`src/rtl/ghash_pkg.sv`:
```
// Shared types and the reflected GF(2^128) multiply-by-x step used by the GHASH multiplier.
package ghash_pkg;

  localparam logic [127:0] GF128_R = 128'hE1000000000000000000000000000000;

  typedef logic [127:0] gf128_t;

  typedef enum logic [1:0] {
    IDLE,
    BUSY,
    DONE
  } ghash_state_e;

  // Bit 127 holds x^0, so multiplying by x is a right shift with reduction on carry-out.
  function automatic gf128_t gf128_mulx(input gf128_t v);
    gf128_mulx = v[0] ? ((v >> 1) ^ GF128_R) : (v >> 1);
  endfunction

endpackage

```
`src/rtl/ghash_digit_step.sv`:
```
// One digit of the shift-and-add GF(2^128) multiply: consumes DIGIT_BITS operand bits, MSB first.
module ghash_digit_step
  import ghash_pkg::*;
#(
  parameter int DIGIT_BITS = 8
) (
  input  gf128_t                z_cur,
  input  gf128_t                v_cur,
  input  logic [DIGIT_BITS-1:0] digit,
  output gf128_t                z_next,
  output gf128_t                v_next
);

  always_comb begin
    z_next = z_cur;
    v_next = v_cur;
    for (int j = DIGIT_BITS - 1; j >= 0; j--) begin
      if (digit[j]) z_next = z_next ^ v_next;
      v_next = gf128_mulx(v_next);
    end
  end

endmodule

```
`src/rtl/ghash_mult_serial.sv`:
```
// Digit-serial GHASH multiplier with H register and chained accumulator Y = (Y ^ A) * H.
//
// state | meaning
// IDLE  | ready for an operand; latches P, Z = 0, V = H_eff on accept
// BUSY  | one digit of P per cycle for N cycles; H writes ignored
// DONE  | result held on x_o until out_ready
module ghash_mult_serial
  import ghash_pkg::*;
#(
  parameter int DATA_WIDTH = 128,
  parameter int DIGIT_BITS = 8
) (
  input  logic                  clk,
  input  logic                  rst,
  input  logic                  h_we,
  input  logic [DATA_WIDTH-1:0] h_i,
  input  logic                  in_valid,
  output logic                  in_ready,
  input  logic [DATA_WIDTH-1:0] a_i,
  input  logic                  acc_en_i,
  input  logic                  acc_clr_i,
  output logic                  out_valid,
  input  logic                  out_ready,
  output logic [DATA_WIDTH-1:0] x_o,
  output logic [DATA_WIDTH-1:0] acc_o
);

  localparam int N = DATA_WIDTH / DIGIT_BITS;
  localparam int CNT_W = (N > 1) ? $clog2(N) : 1;
  localparam logic [CNT_W-1:0] CNT_LAST = CNT_W'(N - 1);

  ghash_state_e state, state_next;

  logic [CNT_W-1:0] cnt;
  gf128_t z_q, v_q, p_q, h_q, x_q, acc_q;
  gf128_t z_step, v_step;
  logic   last_digit;

  assign last_digit = (cnt == CNT_LAST);

  ghash_digit_step #(
    .DIGIT_BITS(DIGIT_BITS)
  ) u_step (
    .z_cur (z_q),
    .v_cur (v_q),
    .digit (p_q[DATA_WIDTH-1 -: DIGIT_BITS]),
    .z_next(z_step),
    .v_next(v_step)
  );

  always_ff @(posedge clk or posedge rst) begin
    if (rst) state <= IDLE;
    else     state <= state_next;
  end

  always_comb begin
    state_next = state;
    in_ready   = 1'b0;
    out_valid  = 1'b0;
    case (state)
      IDLE: begin
        in_ready = 1'b1;
        if (in_valid) state_next = BUSY;
      end
      BUSY: begin
        if (last_digit) state_next = DONE;
      end
      DONE: begin
        out_valid = 1'b1;
        if (out_ready) state_next = IDLE;
      end
      default: state_next = IDLE;
    endcase
  end

  always_ff @(posedge clk or posedge rst) begin
    if (rst) begin
      cnt   <= '0;
      z_q   <= '0;
      v_q   <= '0;
      p_q   <= '0;
      h_q   <= '0;
      x_q   <= '0;
      acc_q <= '0;
    end else begin
      if (h_we && state != BUSY) h_q <= h_i;

      // Clear beats the end-of-product write; the accept below still sees the old value.
      if (acc_clr_i)                    acc_q <= '0;
      else if (state == BUSY && last_digit) acc_q <= z_step;

      case (state)
        IDLE: begin
          if (in_valid) begin
            p_q <= a_i ^ (acc_en_i ? acc_q : '0);
            z_q <= '0;
            v_q <= h_we ? h_i : h_q;
            cnt <= '0;
          end
        end
        BUSY: begin
          z_q <= z_step;
          v_q <= v_step;
          p_q <= p_q << DIGIT_BITS;
          cnt <= cnt + CNT_W'(1);
          if (last_digit) x_q <= z_step;
        end
        default: ;
      endcase
    end
  end

  assign x_o   = x_q;
  assign acc_o = acc_q;

endmodule
```
`config.mk`:
```
export PLATFORM = asap7
export DESIGN_NAME = ghash_mult_serial
export DESIGN_NICKNAME = d
export VERILOG_FILES = /design/src/rtl/ghash_pkg.sv /design/src/rtl/ghash_digit_step.sv /design/src/rtl/ghash_mult_serial.sv
export SDC_FILE = /design/constraint.sdc
export NUM_CORES = 2
export LEC_CHECK = 0
export BUFFER_PORTS_ARGS = -buffer_cell BUFx2_ASAP7_75t_R
export CAP_MARGIN = 20
export CORE_ASPECT_RATIO = 0.75
export CORE_MARGIN = 0.5
export CORE_UTILIZATION = 25
export CORNER = TC
export DETAILED_ROUTE_END_ITERATION = 6
export GPL_TIMING_DRIVEN = 1
export SLEW_MARGIN = 20
export SYNTH_ARGS = -nofsm -noshare
export SYNTH_HDL_FRONTEND = slang
export SYNTH_SLANG_ARGS = --single-unit
```
`constraint.sdc`:
```
# times in ps, capacitances in fF
create_clock -name clk -period 6790 [get_ports clk]
set_input_delay 679 -clock clk [delete_from_list [all_inputs] [get_ports clk]]
set_output_delay 679 -clock clk [all_outputs]
set_load 1 [all_outputs]
```
[Word-level counts from Yosys, hierarchy flattened]
Cells that the tools add are included.
Operators by class
  add/sub/neg operators: 1
  eq/ne operators: 7
  multiplexer cells: 34
  bitwise operators: 17
  reduce and logical (&&, ||, !) cells: 8
Operator list (count)
  $mux 128: 23
  $xor 128x128->128: 9
  $pmux 128 s2: 3
  $not 3->4: 8
  $pmux 4 s2: 1
  $mux 2: 3
  $ne 2x2->1 const B: 3
  $pmux 2 s3: 1
  $add 4x1->4 const B: 1
  $eq 4x4->1 const B: 1
  $mux 4: 1
  $reduce_and 2->1: 2
  $reduce_bool 2->1: 2
  $reduce_and 3->1: 1
  $eq 2x1->1 const B: 1
  $eq 2x2->1 const B: 1
  $logic_and 1x1->1: 2
  $logic_not 2->1: 1
  $mux 1: 2
  $ne 2x1->1 const B: 1
Word-level totals
  register bits after elaboration: 774
  input bits: 263
  output and inout port bits: 258
  logic and storage cells: 75

[Longest topological paths before layout]
  depth after elaboration: 18
  depth in mapped cells: 10
  mapped depth without buffers: 7

[Hierarchy]
Synthesis repeated with hierarchy kept, for this count alone.
Second synthesis, totals
  cell total of the unflattened synthesis: 6182
  area, all modules: 850.276 um^2
By module, submodules not included
  ghash_mult_serial: times used 1, cells each 3793, area each 565.471 um^2, sequential area each 293.408 um^2
  ghash_digit_step: times used 1, cells each 2389, area each 284.806 um^2, sequential area each 0.000 um^2

[Worst setup path after synthesis]
No wires, ideal clock.
  path type: input to register
  start: input acc_en_i
  end: register p_q[10]
  library setup time: 25.4 ps
  arrival time: 862.1 ps
  required time: 6764.6 ps
  path slack: 5902.5 ps
  cell stages on the path: 7
  path buffers: 3
  cells stage by stage: BUFx2 INVx1 BUFx2 BUFx2 OR3x1 AO32x1 AOI21x1
On the way
  cells in the longest elaborated chain, start to end: 4
Ends and longest elaborated chain
  start, declared: RTL line ghash_mult_serial.sv:20  | input logic acc_en_i,
  $mux 128: RTL line ghash_mult_serial.sv:95  | p_q <= a_i ^ (acc_en_i ? acc_q : '0);
  $xor 128x128->128: RTL line ghash_mult_serial.sv:95
  $mux 128: RTL line ghash_mult_serial.sv:94  | if (in_valid) begin
  $pmux 128 s2: RTL line ghash_mult_serial.sv:92  | case (state)
  end signal, assigned: RTL line ghash_mult_serial.sv:95
  end signal, assigned: RTL line ghash_mult_serial.sv:104  | p_q <= p_q << DIGIT_BITS;
  end, declared: RTL line ghash_mult_serial.sv:35  | gf128_t z_q, v_q, p_q, h_q, x_q, acc_q;
No other way between the ends. The select of a mux whose other input is x is not followed.
A chain may end at the register's enable or synchronous reset.

[Worst setup path in the final report]
  start: input in_valid
  end: register z_q[43]
On the way
  cells in the longest elaborated chain, start to end: 2
Ends and longest elaborated chain
  start, declared: RTL line ghash_mult_serial.sv:17  | input logic in_valid,
  $ne 2x2->1 (no source line)
  $reduce_and 2->1 (no source line)
  end signal, assigned: RTL line ghash_mult_serial.sv:102  | z_q <= z_step;
  end, declared: RTL line ghash_mult_serial.sv:35
No other way between the ends.

==> metrics.txt <==
Filler Cell Count approximately 14,000; Routed WL per cell roughly 3.2 µm; ant diodes 0; syn_area_per_cell 0.148 µm²; crit path time final between 1000 and 1500 ps; count leader, synth DFFASRHQNx1; Worst-path clk slew between 15 and 20 ps; GRT Total Usage 0.0787; slowest stage delay, CP a little under 100 ps; Hold Fails Final Rpt 0; Synth Register Bits between 700 and 800; Layout Nets 6,783; worst-skew pair later-pin latency between 100 and 150 ps; MaxCap Viol Count 0; Die ar. approximately 3400 µm²; cell mode on critical path BUFx3; Slew Limit Fails 0; crit path max-delay cell type BUFx3; share of post-route cells with drive strength above 1 0.329; Rows ~180; top cells by area, synth DFFASRHQNx1 35%, XNOR2x1 11%, XNOR2x2 10%; remaining antenna violation count 0; input/output buffers 520; vias per cell about 7.7; CP arrival between 1000 and 1500 ps; CP max FO 54; initial core utilization 0.251; CTS tree done; endpoints failing setup 0; die height between 50 and 60 µm; final period utilization 0.178; share of the synthesized area in the top cell type 0.354; core area between 3000 and 4000 µm²; Max transition margin 0.154; Die Wd 67.5 µm; hold_buf cts 0; gpl congestion 0.561; Vias between 50,000 and 60,000; Critical Path RT slightly below 7000 ps; Yosys cell types 35; Synth area leader DFFASRHQNx1; sequential area share after synthesis 0.354; final wirelength around 23,000 µm; Synth warnings 1; status complete, no violations; Top FF cell, synth DFFASRHQNx1; final setup TNS 0 ps; Worst Clk Skew between 10 and 15 ps; Synth Instances 5,593; worst setup path class in -> reg; Final HPWL DP about 16,000 µm; cells along the critical path BUFx2, OA21x2, BUFx3, BUFx3, BUFx16f, BUFx3, BUFx6f, OAI22x1; drt initial violations between 1,000 and 1,500; clk sink count 774; GRT Residual Overflow 0; global-route wire length before repair 32,900 µm; post-CTS sizing 0; Worst Tran Pin Value 271 ps; CTS Buf Count between 40 and 50; Post-synth top cells 774 x DFFASRHQNx1, 759 x NOR2x1, 530 x XNOR2x2, 521 x XNOR2x1, 401 x BUFx2; H-tree depth 2; clk buf depth 3; asr flop ratio synth 1.00; unrepaired setup endpoints after global routing false; vias in the first global route between 40,000 and 50,000; largest net degree at the start of global routing 124; Layout area overhead 10.4%; Ports 521; Hold/Removal Path Class reg -> reg; Post-CTS Setup Bufs 0; Residual DRC 0; CP Capture Type flip-flop; DR pass1 iterations 4; Mapped Area 830 µm²; fmax between 800 and 900 MHz; Root Buffer BUFx16f; CP startpoint kind input pin
[routing by layer]
metal  routed length [µm]  up-vias  track usage  part of all wire
M1                      -    18441            -                 -
M2                   9030    32337        0.187              0.39
M3                  11000     3259        0.155              0.48
M4                   2020      527       0.0212             0.087
M5                   1030        2       0.0221             0.045
M6                      0        0            0                 0
M7                      0        -            0                 0
[cell families after synthesis]
group	after synthesis	synth area share
xor+xnor	1055	0.213
other cells	1	0.0000527
flops	774	0.354
compound gates	1287	0.189
buf+inv	795	0.0667
simple gates	1681	0.177
[area by class of cell]
cell class	count	area [µm²]	share of cell area
tie	774	33.9	0.0370
clock inverter	34	5.53	0.00603
multi-input combinational	4023	481	0.525
sequential	774	293	0.320
timing repair buffer	610	51.7	0.0564
inverter	289	12.8	0.0139
tap	554	16.2	0.0176
clock buffer	56	21.8	0.0238
[per-stage QoR]
step	utilization	area [µm²]	hold WS [ps]	worst slack, ps	instances
after floorplan	-	863	53.4	3940	6366
after CTS	0.276	911	55.5	5586	7100
final	0.277	916	55.7	5581	7114
after global placement	0.267	883	55.4	5482	7010
after detailed placement	0.267	883	55.8	5472	7010
after global routing	0.277	916	57.3	5581	7114
[worst paths after layout]
| check | from | to | slack (ps) | depth (start not counted) |
|---|---|---|---|---|
| max in group asynchronous | rst | x_o[91] | 5713 | 8 |
| hold / removal | p_q[7] | p_q[7] | 56 | 1 |
| min in group asynchronous | rst | z_q[33] | 603 | 2 |
| setup reg to reg | state[0] | z_q[43] | 6014 | 8 |
| setup / recovery | in_valid | z_q[43] | 5581 | 8 |
| hold reg to reg | p_q[7] | p_q[7] | 56 | 1 |
[worst max-delay path: cells and delay by family]
kind	cells	cell delay, ps
buffers and inverters	6	349
AOI/OAI and AO/OA	2	106
[registers in the layout, indices dropped and copies added (netlist names)]
register,count
h_q,128
cnt,4
p_q,128
x_o,128
acc_o,128
v_q,128
z_q,128
state,2
[cells in the final DEF (no fill, tap or decap), types with 3 or more instances in the layout]
master / count
AO32x1: 129
XNOR2x1: 521
OA21x2: 262
BUFx3: 49
BUFx16f: 11
OR3x1: 123
BUFx24: 52
OR2x2: 257
BUFx2: 522
OR4x1: 3
OA211x2: 135
OAI21x1: 127
XOR2x2: 4
INVx1: 285
BUFx6f: 25
OA22x2: 4
CKINVDCx10: 3
INVx4: 5
XNOR2x2: 530
AOI21x1: 357
NAND2x1: 283
INVx5: 10
OAI22x1: 132
BUFx10: 4
AOI211x1: 120
AND2x2: 253
AO21x1: 15
TIEHIx1: 774
NOR2x1: 759
DFFASRHQNx1: 774
INVx3: 9
Power is not shown: default switching activity piles up to over one toggle a cycle in this logic, so the estimate is an artifact.
